<file path="src/rtl/logic_unit_pipe.sv">
// Two-stage valid/ready pipelined bitwise logic unit with accumulator,
// zero/parity flags and a wrapping transaction counter.
module logic_unit_pipe #(
  parameter int WIDTH = 8,
  parameter int CNT_W = 16
) (
  input  logic             clk,
  input  logic             rst,
  input  logic             in_valid,
  output logic             in_ready,
  input  logic [WIDTH-1:0] in_a,
  input  logic [WIDTH-1:0] in_b,
  input  logic [2:0]       in_op,
  input  logic             in_acc,
  input  logic             acc_clr,
  output logic             out_valid,
  input  logic             out_ready,
  output logic [WIDTH-1:0] out_data,
  output logic             out_zero,
  output logic             out_parity,
  output logic [CNT_W-1:0] txn_count
);

  localparam logic [2:0] OP_AND  = 3'd0;
  localparam logic [2:0] OP_OR   = 3'd1;
  localparam logic [2:0] OP_NOT  = 3'd2;
  localparam logic [2:0] OP_NAND = 3'd3;
  localparam logic [2:0] OP_NOR  = 3'd4;
  localparam logic [2:0] OP_XOR  = 3'd5;
  localparam logic [2:0] OP_XNOR = 3'd6;

  localparam logic [CNT_W-1:0] CNT_ONE = {{(CNT_W-1){1'b0}}, 1'b1};

  logic             r_s1_valid;
  logic [WIDTH-1:0] r_s1_a;
  logic [WIDTH-1:0] r_s1_b;
  logic [2:0]       r_s1_op;
  logic             r_s1_acc;

  logic             r_out_valid;
  logic [WIDTH-1:0] r_out_data;
  logic             r_out_zero;
  logic             r_out_parity;
  logic [WIDTH-1:0] r_acc;
  logic [CNT_W-1:0] r_txn;

  logic             w_s2_move;
  logic             w_s1_move;
  logic             w_xfer;
  logic [WIDTH-1:0] w_opb;
  logic [WIDTH-1:0] w_result;

  assign w_s2_move = !r_out_valid || out_ready;
  assign w_s1_move = !r_s1_valid || w_s2_move;
  assign w_xfer    = r_s1_valid && w_s2_move;
  assign in_ready  = w_s1_move;

  // Accumulate mode reads the pre-edge accumulator, so a beat computing
  // alongside acc_clr still sees the old value.
  assign w_opb = r_s1_acc ? r_acc : r_s1_b;

  always_comb begin
    w_result = r_s1_a;
    case (r_s1_op)
      OP_AND:  w_result = r_s1_a & w_opb;
      OP_OR:   w_result = r_s1_a | w_opb;
      OP_NOT:  w_result = ~r_s1_a;
      OP_NAND: w_result = ~(r_s1_a & w_opb);
      OP_NOR:  w_result = ~(r_s1_a | w_opb);
      OP_XOR:  w_result = r_s1_a ^ w_opb;
      OP_XNOR: w_result = ~(r_s1_a ^ w_opb);
      default: w_result = r_s1_a;
    endcase
  end

  always_ff @(posedge clk or posedge rst) begin
    if (rst) begin
      r_s1_valid <= 1'b0;
      r_s1_a     <= '0;
      r_s1_b     <= '0;
      r_s1_op    <= '0;
      r_s1_acc   <= 1'b0;
    end else if (w_s1_move) begin
      r_s1_valid <= in_valid;
      if (in_valid) begin
        r_s1_a   <= in_a;
        r_s1_b   <= in_b;
        r_s1_op  <= in_op;
        r_s1_acc <= in_acc;
      end
    end
  end

  always_ff @(posedge clk or posedge rst) begin
    if (rst) begin
      r_out_valid  <= 1'b0;
      r_out_data   <= '0;
      r_out_zero   <= 1'b0;
      r_out_parity <= 1'b0;
    end else if (w_s2_move) begin
      r_out_valid <= r_s1_valid;
      if (r_s1_valid) begin
        r_out_data   <= w_result;
        r_out_zero   <= (w_result == '0);
        r_out_parity <= ^w_result;
      end
    end
  end

  always_ff @(posedge clk or posedge rst) begin
    if (rst) begin
      r_acc <= '0;
    end else if (acc_clr) begin
      r_acc <= '0;
    end else if (w_xfer) begin
      r_acc <= w_result;
    end
  end

  always_ff @(posedge clk or posedge rst) begin
    if (rst) begin
      r_txn <= '0;
    end else if (r_out_valid && out_ready) begin
      r_txn <= r_txn + CNT_ONE;
    end
  end

  assign out_valid  = r_out_valid;
  assign out_data   = r_out_data;
  assign out_zero   = r_out_zero;
  assign out_parity = r_out_parity;
  assign txn_count  = r_txn;

endmodule

</file>
<file path="config.mk">
export PLATFORM = asap7
export DESIGN_NAME = logic_unit_pipe
export DESIGN_NICKNAME = d
export VERILOG_FILES = /design/src/rtl/logic_unit_pipe.sv
export SDC_FILE = /design/constraint.sdc
export NUM_CORES = 1
export LEC_CHECK = 0
export BUFFER_PORTS_ARGS = -buffer_cell BUFx3_ASAP7_75t_R
export CAP_MARGIN = 15
export CORE_UTILIZATION = 42
export CORNER = TC
export DETAILED_ROUTE_END_ITERATION = 8
export GPL_ROUTABILITY_DRIVEN = 0
export GPL_TIMING_DRIVEN = 0
export MAX_ROUTING_LAYER = M5
export PLACE_DENSITY = 0.71
export SYNTH_ARGS = -nofsm -noshare
export SYNTH_HDL_FRONTEND = slang
export SYNTH_SLANG_ARGS = --single-unit
</file>
<file path="constraint.sdc">
# times in ps, capacitances in fF
create_clock -name clk -period 984 [get_ports clk]
set_clock_uncertainty 5 [all_clocks]
set_input_delay 196.8 -clock clk [delete_from_list [all_inputs] [get_ports clk]]
set_output_delay 196.8 -clock clk [all_outputs]
set_load 3 [all_outputs]
</file>
### Word level (Yosys, flattened, before mapping)

Cells that the tools add are included.
W data, S select, Z words.

* bits in latches: 0
* flip-flop bits (word level): 56
* memory bits (writable): 0
* bits of input ports: 25
* bits in read-only memories: 0
* word-level logic and storage cells: 41
* output and inout bits: 28
* memories kept: 0

* $mul: 0
* reduce and logical (&&, ||, !) cells: 12
* shifts and indexed selects: 0
* add/subtract/negate cells: 1
* bitwise operators: 7
* multiplexer cells: 4
* magnitude comparators: 0
* div/mod/pow operators: 0
* equality and inequality tests: 6

Operators with widths (count)
* $pmux W8 S7: 1
* $not A8 Y8: 4
* $mux W8: 3
* $add A16 B1 Y16 const B: 1
* $eq A3 B3 Y1 const B: 3
* $and A8 B8 Y8: 1
* $logic_not A8 Y1: 1
* $or A8 B8 Y8: 1
* $reduce_xor A8 Y1: 1
* $xor A8 B8 Y8: 1
* $eq A3 B2 Y1 const B: 2
* $reduce_and A2 Y1: 2
* $eq A3 B1 Y1 const B: 1
* $logic_not A3 Y1: 1
* $logic_and A1 B1 Y1: 2
* $logic_not A1 Y1: 2
* $logic_or A1 B1 Y1: 2
* $reduce_bool A2 Y1: 1

### Depth between registers and ports, before layout

Gate-level depths: netlist of the first run.

* word-level depth: 6
* depth in mapped cells: 10
* gate-level depth less buffers: 8

### Least setup slack after synthesis of the first run

No wires, ideal clock.

* path kind: input -> register
* start point: in out_ready
* end point: reg r_txn[15], in the netlist txn_count[15]
* stages on the path: 8
* required time: 951.2 ps
* path slack: 475.6 ps
* library setup time: 27.8 ps
* buffers on the path: 0
* arrival: 475.6 ps
* cells stage by stage: INVx1 -> OR5x1 -> OR4x1 -> OR4x1 -> OR4x1 -> OR3x1 -> OR2x2 -> XNOR2x1

* cells in the longest elaborated chain, start to end: 1

RTL lines
* start, declared: RTL line 17 `input logic out_ready,`
* $logic_and A1 B1 Y1: RTL line 123 `end else if (r_out_valid && out_ready) begin`
* end signal, assigned: RTL line 124 `r_txn <= r_txn + CNT_ONE;`
* end, declared: RTL line 45 `logic [CNT_W-1:0] r_txn;`

Every way passes these cells.
A chain may end at the register's enable or synchronous reset.

### Worst setup path in the final report of the first run

* start point: in out_ready
* end point: out in_ready

* cells in the longest elaborated chain, start to end: 2

RTL lines
* $logic_or A1 B1 Y1: RTL line 53 `assign w_s2_move = !r_out_valid || out_ready;`
* $logic_or A1 B1 Y1: RTL line 54 `assign w_s1_move = !r_s1_valid || w_s2_move;`
* end, declared: RTL line 10 `output logic in_ready,`

Every way passes these cells.

==> results.py, run 1 <==
metrics = {
    "final_layout": {
        "fin_util": 0.525,
        "layout.nets": 477,
        "multi_input_area_um2": 23.2,
        "stdcell_area_um2": 58.9,
        "diodes": 0,
        "area_growth_pct": 22.4,
        "layoutNonFillerInstCount": 531,
        "seqCellArea_um2": 21.2,
        "drive_gt1_frac": 0.358,
        "nFillCells": 613,
    },
    "floorplan": {
        "die-area_um2": 161,
        "fp.dieW_um": 12.7,
        "row_count": 39,
        "core_area_um2": 112,
        "num_io_pins": 53,
        "start_util": 0.429,
        "die_h_um": 12.7,
    },
    "place": {
        "pre_cts_ws_ps": 443,
        "place_inst": 523,
        "dp_hpwl_um": 685,
        "postPlaceCellArea_um2": 57.7,
        "port_buffers": 51,
    },
    "power": {
        "seq_power_share": 0.374,
        "p_leak_nw": 37.7,
        "switching_share": 0.373,
        "p_int_mw": 0.156,
        "power_switching_mw": 0.0929,
        "ir_drop_v": 0.00135,
        "power_mw": 0.249,
        "combPwrFrac": 0.478,
        "powerDensity_nw_per_um2": 4230,
        "power_frac_clock": 0.148,
    },
    "clock_tree": {
        "cts_made_buffers": 5,
        "clock_latency_ps": 61,
        "post-cts-setup-buffers": 0,
        "clk_pin_slew_ps": 31,
        "cts_sinks": 56,
        "h-tree-depth": 2,
        "clock_path_buffers": 2,
        "holdBufCountCts": 0,
        "ctsResizeCount": 0,
        "cts_tree": "built",
        "cts_root_buffer": "BUFx4",
    },
    "yosys": {
        "ys.flop_type": "DFFASRHQNx1",
        "yosys.area_share.simple": 0.162,
        "ys_seq_area_frac": 0.441,
        "synth_xor_area_frac": 0.0670,
        "synth_top_cells_by_area": "DFFASRHQNx1 44%, OA21x2 6.6%, XNOR2x2 6.0%",
        "synth_warnings": 1,
        "synth_comb_area_leader": "compound AO/OA/AOI/OAI gates",
        "yosysTopAreaCell": "DFFASRHQNx1",
        "synth.most_common_cell": "DFFASRHQNx1",
        "netlist_instances": 337,
        "synthArstFlopShare": 1.00,
        "avgSynthCellArea_um2": 0.143,
        "synth-seq-cells": 56,
        "ys_types": 23,
        "synth-compound-area-share": 0.253,
        "ys_top_cells_by_count": "56 x DFFASRHQNx1, 52 x INVx1, 31 x OA21x2, 22 x OR3x1",
        "syn_area_um2": 48.1,
        "synthAdderAreaFrac": 0,
        "yosysTopAreaCellShare": 0.441,
    },
    "route": {
        "drt_iter0_drc": 100,
        "routedLengthm2_um": 354,
        "ant_nets": 0,
        "wl_m3_um": 429,
        "wl_per_cell_um": 1.62,
        "route.detailed.drc": 0,
        "wl_m4_um": 47,
        "drt_pass1_iterations": 3,
        "via_per_inst": 6.05,
        "via_count": 3212,
        "routed_wl_um": 860,
    },
    "timing": {
        "fin_ws_ps": 453,
        "period_share": 0.540,
        "fin_hold_ws_ps": 51.4,
        "slew_headroom": 0.721,
        "rsz0062_at_grt": "false",
        "hold_viol": 0,
        "period_needed_ps": 531,
        "max_freq_ghz": 1.88,
        "setup-tns-final_ps": 0,
        "setup_viol": 0,
        "slew_violations": 0,
        "tightest_slew_ps": 89.2,
    },
    "worst_setup_path": {
        "crit_arrival_ps": 329,
        "criticalPathCategory": "in -> out",
        "critPathMaxFanout": 10,
        "required_ps": 782,
        "end_kind": "primary output",
        "start_kind": "input pin",
    },
    "run_status": {
        "outcome": "finished, final reports clean",
    },
    "worst_hold_path": {
        "hp-class": "reg -> reg",
    },
    "job": {
        "cap_viol_max_count": 0,
    },
    "global_routing": {
        "grt_pass1_wl_mm": 1.46,
        "gr-total-overflow": 0,
        "track_usage": 0.0889,
        "grt_max_degree": 25,
        "grt_pass1_vias": 3107,
    },
}
[worst max-delay path, cell delays in order]
cell	delay, ps
BUFx3	17
OR3x1	42
BUFx2	40
BUFx3	29
[power groups by stage]
stage                     Sequential [mW]  Combinational, mW  Clock [mW]
after global placement             0.0950              0.118           0
after detailed placement           0.0951              0.120           0
final                              0.0931              0.119      0.0370
after global routing               0.0945              0.125      0.0398
after floorplan                    0.0933             0.0941           0
after CTS                          0.0932              0.120      0.0376
[worst paths after layout]
check	to	slack (ps)	depth (start not counted)	start
worst max-delay path	in_ready	453	4	out_ready
worst min-delay path	out_data[0]$_DFFE_PP0P_	51	1	out_data[0]$_DFFE_PP0P_
worst min register to register	out_data[0]$_DFFE_PP0P_	51	1	out_data[0]$_DFFE_PP0P_
max in group asynchronous	r_s1_op[2]$_DFFE_PP0P_	759	3	rst
worst max register to register	txn_count[15]$_DFFE_PP0P_	598	7	out_valid$_DFFE_PP0P_
min in group asynchronous	txn_count[5]$_DFFE_PP0P_	141	2	rst
[per-layer routing]
layer | vias up | track usage | part of all wire
M1 | 1278 | - | -
M5 | 0 | 0.0207 | 0.034
M3 | 124 | 0.136 | 0.50
M2 | 1780 | 0.161 | 0.41
M6 | 0 | - | 0
M4 | 30 | 0.0161 | 0.055
M7 | - | - | 0
[layout by cell type, fill, tap and decap left out, drive strengths merged]
cell type  instances
BUF               78
AO32               1
OR2                4
OAI21             10
CKINVDC            1
NOR2              16
NAND2             20
XNOR2             19
DFFASRHQN         56
AO21              20
AND2              12
AND3               9
OR4                4
TIEHI             56
OR3               22
OR5                1
AOI21             16
INV               53
OA211              7
XOR2               1
AOI211             8
OA21              31
AO211              8
[cell type report]
class | instances | area share
Tap cell | 78 | 0.0386
Tie cell | 56 | 0.0416
Timing Repair Buffer | 53 | 0.0842
Sequential cell | 56 | 0.361
Clock inverter | 2 | 0.00743
Inverter | 52 | 0.0389
Buffer | 19 | 0.0235
Clock buffer | 6 | 0.0116
Multi-Input combinational cell | 209 | 0.393
[state kept, by name, summed over array words and instances (netlist names), 3 cells and up]
| register | cells |
|---|---|
| txn_count | 16 |
| out_data | 8 |
| r_acc | 8 |
| r_s1_a | 8 |
| r_s1_b | 8 |
| r_s1_op | 3 |
[kinds of logic after synthesis]
family	Yosys count
and+or+nand+nor	88
buffers and inverters	71
AOI/OAI and AO/OA	101
DFF	56
other	1
xor gates and xnor gates	20
Power figures use the tool's default switching activity.
==> inputs of run 2 (changes only) <==
--- a/config.mk
+++ b/config.mk
@@ -13,7 +13,7 @@
 export GPL_ROUTABILITY_DRIVEN = 0
 export GPL_TIMING_DRIVEN = 0
 export MAX_ROUTING_LAYER = M5
-export PLACE_DENSITY = 0.71
+export PLACE_DENSITY = 0.73
 export SYNTH_ARGS = -nofsm -noshare
 export SYNTH_HDL_FRONTEND = slang
 export SYNTH_SLANG_ARGS = --single-unit
==> constraint.sdc (replaced) <==
# times in ps, capacitances in fF
create_clock -name clk -period 480 [get_ports clk]
set_clock_uncertainty 5 [all_clocks]
set_input_delay 96 -clock clk [delete_from_list [all_inputs] [get_ports clk]]
set_output_delay 96 -clock clk [all_outputs]
set_load 3 [all_outputs]
==> run 2 against run 1 <==
  * Sequential share of layout area grew 0.17 points
  * Via count grew 0.44%
  * Combinational power grew 100%
  * Count of clock-buffer cells in the layout grew 1
  * Critical path depth grew 3
  * Largest power group unchanged
  * Flip-flop and latch count is the same
  * Largest cell class unchanged
  * Global-route usage shrank 0.27 points
  * Die area is the same
  * Critical path type is now reg -> reg
  * Clock power grew 120%
  * Final cell count shrank 0.19%
  * Utilization shrank 0.25 points
==> results.py, run 2 (synthesized netlist as in run 1, its figures left out) <==
metrics = {
    "run_status": {
        "outcome": "finished, final reports clean",
    },
    "worst_setup_path": {
        "critPathMaxFanout": 5,
        "cp_common_cell": "OR4x1",
        "critical-path-top-delay-family": "simple AND/OR/NAND/NOR gates",
        "end_kind": "register",
        "criticalPathCategory": "reg -> reg",
        "max_stage_delay_ps": 80,
        "required_ps": 518,
        "worst-path-buf-inv": 0,
        "crit_arrival_ps": 426,
        "start_kind": "register",
        "worstPathCellList": "OR5x1 -> OR4x1 -> OR4x1 -> OR4x1 -> OR3x1 -> OR2x2 -> XNOR2x1",
        "critPathSlowestCell": "DFFASRHQNx1",
    },
    "final_layout": {
        "nFillCells": 593,
        "final_cell_mix": "56 x DFFASRHQNx1, 56 x TIEHIx1, 51 x INVx1, 51 x BUFx3, 31 x OA21x2",
        "layout.nets": 476,
        "largest_register_ffs": 16,
        "fin_util": 0.523,
        "stdcell_area_um2": 58.6,
        "area_growth_pct": 21.8,
        "drive_gt1_frac": 0.356,
        "layoutNonFillerInstCount": 530,
        "diodes": 0,
    },
    "power": {
        "p_leak_nw": 37.7,
        "p_int_mw": 0.329,
        "ir_drop_v": 0.00416,
        "powerDensity_nw_per_um2": 8810,
        "power_mw": 0.516,
        "combPwrFrac": 0.471,
        "seq_power_share": 0.369,
        "power_switching_mw": 0.188,
        "switching_share": 0.363,
        "power_frac_clock": 0.160,
    },
    "timing": {
        "period_needed_ps": 388,
        "slew_headroom": 0.576,
        "tightest_slew_ps": 136,
        "setup_viol": 0,
        "setup-tns-final_ps": 0,
        "max_freq_ghz": 2.58,
        "fin_hold_ws_ps": 36.4,
        "fin_ws_ps": 92.0,
        "hold_viol": 0,
        "rsz0062_at_grt": "false",
        "slew_violations": 0,
        "period_share": 0.808,
    },
    "route": {
        "drt_iter0_drc": 72,
        "drt_pass1_iterations": 4,
        "routed_wl_um": 853,
        "via_count": 3226,
        "ant_nets": 0,
        "wl_per_cell_um": 1.61,
        "route.detailed.drc": 0,
        "via_per_inst": 6.09,
    },
    "floorplan": {
        "row_count": 39,
        "die_h_um": 12.7,
        "core_area_um2": 112,
        "start_util": 0.429,
        "num_io_pins": 53,
        "die-area_um2": 161,
        "fp.dieW_um": 12.7,
    },
    "clock_tree": {
        "post-cts-setup-buffers": 0,
        "cts_made_buffers": 5,
        "cts_tree": "built",
        "ctsResizeCount": 0,
        "clk_pin_slew_ps": 32,
        "clock_latency_ps": 60,
        "cts_sinks": 56,
        "clock_path_buffers": 2,
        "cts_root_buffer": "BUFx4",
        "h-tree-depth": 2,
        "holdBufCountCts": 0,
    },
    "global_routing": {
        "track_usage": 0.0862,
        "gr-total-overflow": 0,
        "grt_max_degree": 30,
        "grt_pass1_wl_mm": 1.43,
        "grt_pass1_vias": 3129,
    },
    "place": {
        "place_inst": 522,
        "dp_hpwl_um": 667,
        "port_buffers": 51,
        "postPlaceCellArea_um2": 57.6,
        "pre_cts_ws_ps": 39.1,
    },
    "worst_hold_path": {
        "hp-class": "in -> reg",
    },
    "job": {
        "cap_viol_max_count": 0,
    },
}
## run 2: cell types whose count changed in the layout (fill, tap and decap cells not counted), sizes merged
cell     before  now
CKINVDC       1    0
## run 2: worst paths after layout
check | from | end | slack, ps | depth (start not counted)
hold / removal | out_ready | out_valid$_DFFE_PP0P_ | 36 | 2
setup reg to reg | out_valid$_DFFE_PP0P_ | txn_count[15]$_DFFE_PP0P_ | 92 | 7
setup / recovery | out_valid$_DFFE_PP0P_ | txn_count[15]$_DFFE_PP0P_ | 92 | 7
hold reg to reg | r_s1_valid$_DFFE_PP0P_ | out_valid$_DFFE_PP0P_ | 52 | 1
max in group asynchronous | rst | r_s1_a[3]$_DFFE_PP0P_ | 333 | 3
min in group asynchronous | rst | txn_count[11]$_DFFE_PP0P_ | 53 | 2
## run 2: per-layer routing
metal	global-route usage	wire [um]	vias to the layer above	share of wire
M1	-	-	1276	-
M2	0.156	348	1774	0.41
M3	0.131	413	145	0.48
M4	0.0171	60	31	0.070
M5	0.0204	30	0	0.035
M6	-	0	0	0
M7	-	0	-	0
## run 2: final cells by class
type                       count  area, um^2  area share
sequential                    56        21.2       0.362
timing repair buffer          52        4.78      0.0816
clock buffer                   7       0.919      0.0157
inverter                      52        2.29      0.0391
clock inverter                 1       0.102     0.00174
tie                           56        2.45      0.0418
tap                           78        2.27      0.0388
multi-input combinational    209        23.2       0.395
buffer                        19        1.39      0.0236
## run 2: power by group through the flow
stage	logic (mW)	clock network, mW	registers [mW]
2_1_floorplan	0.193	0	0.191
3_3_place_gp	0.241	0	0.195
3_5_place_dp	0.244	0	0.195
4_1_cts	0.245	0.0833	0.191
5_1_grt	0.256	0.0868	0.193
6_report	0.243	0.0825	0.190
==> inputs of run 3 (changes only) <==
--- a/config.mk
+++ b/config.mk
@@ -13,7 +13,7 @@
 export GPL_ROUTABILITY_DRIVEN = 0
 export GPL_TIMING_DRIVEN = 0
 export MAX_ROUTING_LAYER = M5
-export PLACE_DENSITY = 0.73
+export PLACE_DENSITY = 0.71
 export SYNTH_ARGS = -nofsm -noshare
 export SYNTH_HDL_FRONTEND = slang
 export SYNTH_SLANG_ARGS = --single-unit
==> constraint.sdc (replaced) <==
# times in ps, capacitances in fF
create_clock -name clk -period 370 [get_ports clk]
set_clock_uncertainty 5 [all_clocks]
set_input_delay 74 -clock clk [delete_from_list [all_inputs] [get_ports clk]]
set_output_delay 74 -clock clk [all_outputs]
set_load 3 [all_outputs]
==> run 3 against run 2 <==
  * Final cell count increased by 0.94%
  * Hold slack worse by 22 ps
  * Combinational power up 33%
  * Sequential share of layout area decreased by 0.31 points
  * Critical path depth rose by 3
  * First-iteration DRC count shrank 11%
  * Count of clock-buffer cells in the layout down 2
  * Fmax grew 6.7%
  * Utilization up 0.46 points
  * Via count shrank 0.68%
  * Power increased by 28%
  * Critical path type unchanged
  * Critical endpoint is now out_parity$_DFFE_PP0P_
  * Largest cell class unchanged
  * Highest routed layer unchanged
==> results.py, run 3 (synthesized netlist as in run 1, its figures left out) <==
metrics = {
    "run_status": {
        "outcome": "finished, final reports clean",
    },
    "final_layout": {
        "largest_register_ffs": 16,
        "area_growth_pct": 22.9,
        "final_cell_mix": "59 x BUFx3, 56 x DFFASRHQNx1, 56 x TIEHIx1",
        "nFillCells": 615,
        "diodes": 0,
        "stdcell_area_um2": 59.1,
        "layout.nets": 481,
        "final_common_cell": "BUFx3",
        "fin_util": 0.528,
        "drive_gt1_frac": 0.368,
        "layoutNonFillerInstCount": 535,
    },
    "timing": {
        "setup_viol": 0,
        "period_share": 0.983,
        "tightest_slew_ps": 126,
        "slew_headroom": 0.608,
        "slew_violations": 0,
        "max_freq_ghz": 2.75,
        "period_needed_ps": 364,
        "setup-tns-final_ps": 0,
        "rsz0062_at_grt": "false",
        "fin_hold_ws_ps": 14.8,
        "hold_viol": 0,
    },
    "route": {
        "via_per_inst": 5.99,
        "drt_pass1_iterations": 3,
        "routed_wl_um": 831,
        "ant_nets": 0,
        "wl_per_cell_um": 1.55,
        "route.detailed.drc": 0,
        "drt_iter0_drc": 64,
        "via_count": 3204,
    },
    "worst_setup_path": {
        "r2r_slack_ps": 6,
        "critPathSlowestCell": "DFFASRHQNx1",
        "critPathMaxFanout": 10,
        "start_kind": "register",
        "worstPathCellList": "BUFx3 -> BUFx4f -> NAND2x1 -> OA211x2 -> AO21x1 -> AO211x2 -> XOR2x2 -> XNOR2x2 -> XNOR2x2 -> OA21x2",
        "max_stage_delay_ps": 60,
        "criticalPathCategory": "reg -> reg",
        "r2r_cells": 10,
        "cp_common_cell": "XNOR2x2",
        "required_ps": 410,
        "worst-path-buf-inv": 2,
        "crit_arrival_ps": 404,
        "worstSetupPathDepth": 10,
        "end_kind": "register",
        "critical-path-top-delay-family": "compound AO/OA/AOI/OAI gates",
    },
    "power": {
        "power_frac_clock": 0.136,
        "power_switching_mw": 0.247,
        "seq_power_share": 0.373,
        "combPwrFrac": 0.491,
        "powerDensity_nw_per_um2": 11200,
        "ir_drop_v": 0.00454,
        "p_leak_nw": 38.3,
        "p_int_mw": 0.412,
        "switching_share": 0.375,
    },
    "place": {
        "dp_hpwl_um": 667,
        "port_buffers": 51,
        "postPlaceCellArea_um2": 57.6,
        "place_inst": 522,
    },
    "floorplan": {
        "fp.dieW_um": 12.7,
        "die-area_um2": 161,
        "core_area_um2": 112,
        "row_count": 39,
        "num_io_pins": 53,
        "start_util": 0.429,
        "die_h_um": 12.7,
    },
    "clock_tree": {
        "cts_tree": "built",
        "clock_latency_ps": 61,
        "h-tree-depth": 2,
        "cts_made_buffers": 5,
        "clk_pin_slew_ps": 33,
        "clock_path_buffers": 2,
        "cts_root_buffer": "BUFx4",
        "holdBufCountCts": 0,
        "cts_sinks": 56,
    },
    "global_routing": {
        "grt_pass1_vias": 3049,
        "grt_pass1_wl_mm": 1.40,
        "grt_max_degree": 30,
        "gr-total-overflow": 0,
        "track_usage": 0.0838,
    },
    "worst_hold_path": {
        "hp-class": "in -> reg",
        "whs_path_depth": 2,
    },
    "job": {
        "cap_viol_max_count": 0,
    },
}
## run 3: timing repair
action	CTS	global route
cloned	0	0
endpoints found under the setup margin	2	2
setup buffers	3	3
resized for setup	3	2
pin swaps	1	2
## run 3: layer usage
layer	wire length (um)	track usage	part of all wire	up-vias
M2	346	0.148	0.42	1756
M7	0	-	0	-
M1	-	-	-	1286
M3	399	0.129	0.48	133
M6	0	-	0	0
M5	31	0.0217	0.037	0
M4	54	0.0164	0.065	29
## run 3: layout make-up
class                      count  area, um^2  area share
clock inverter                 3       0.467     0.00790
sequential                    56        21.2       0.359
multi-input combinational    209        23.2       0.392
buffer                        18        1.39      0.0234
inverter                      52        2.32      0.0392
clock buffer                   5       0.510     0.00864
timing repair buffer          58        5.31      0.0898
tie                           56        2.45      0.0415
tap                           78        2.27      0.0385
## run 3: per-stage QoR
step | total power [mW] | setup WS (ps)
final | 0.659 | 6.23
after global routing | 0.684 | 0.683
after CTS | 0.661 | 1.24
after detailed placement | 0.570 | -30.8
after global placement | 0.566 | -30.4
after floorplan | 0.498 | 1.77
## run 3: worst paths after layout
kind / from / endpoint
max: r_s1_acc$_DFFE_PP0P_ / out_parity$_DFFE_PP0P_
max reg2reg: r_s1_acc$_DFFE_PP0P_ / out_parity$_DFFE_PP0P_
min reg2reg: out_data[6]$_DFFE_PP0P_ / out_data[6]$_DFFE_PP0P_
min: out_ready / out_valid$_DFFE_PP0P_
max in group asynchronous: rst / r_s1_a[7]$_DFFE_PP0P_
min in group asynchronous: rst / txn_count[9]$_DFFE_PP0P_
## run 3: power by group through the flow
stage	clock [mW]	sequential, mW	combinational (mW)
4_1_cts	0.0910	0.246	0.324
3_3_place_gp	0	0.252	0.313
5_1_grt	0.0961	0.249	0.339
6_report	0.0894	0.246	0.324
2_1_floorplan	0	0.248	0.250
3_5_place_dp	0	0.253	0.317
## run 3: worst reg2reg max path, delay by kind of cell (launching register included)
| kind | cells | stage delay (ps) |
|---|---|---|
| XOR/XNOR | 3 | 98 |
| AO/OA/AOI/OAI | 4 | 112 |
| flip-flops | 1 | 60 |
| buffers and inverters | 2 | 56 |
| AND/OR/NAND/NOR | 1 | 17 |
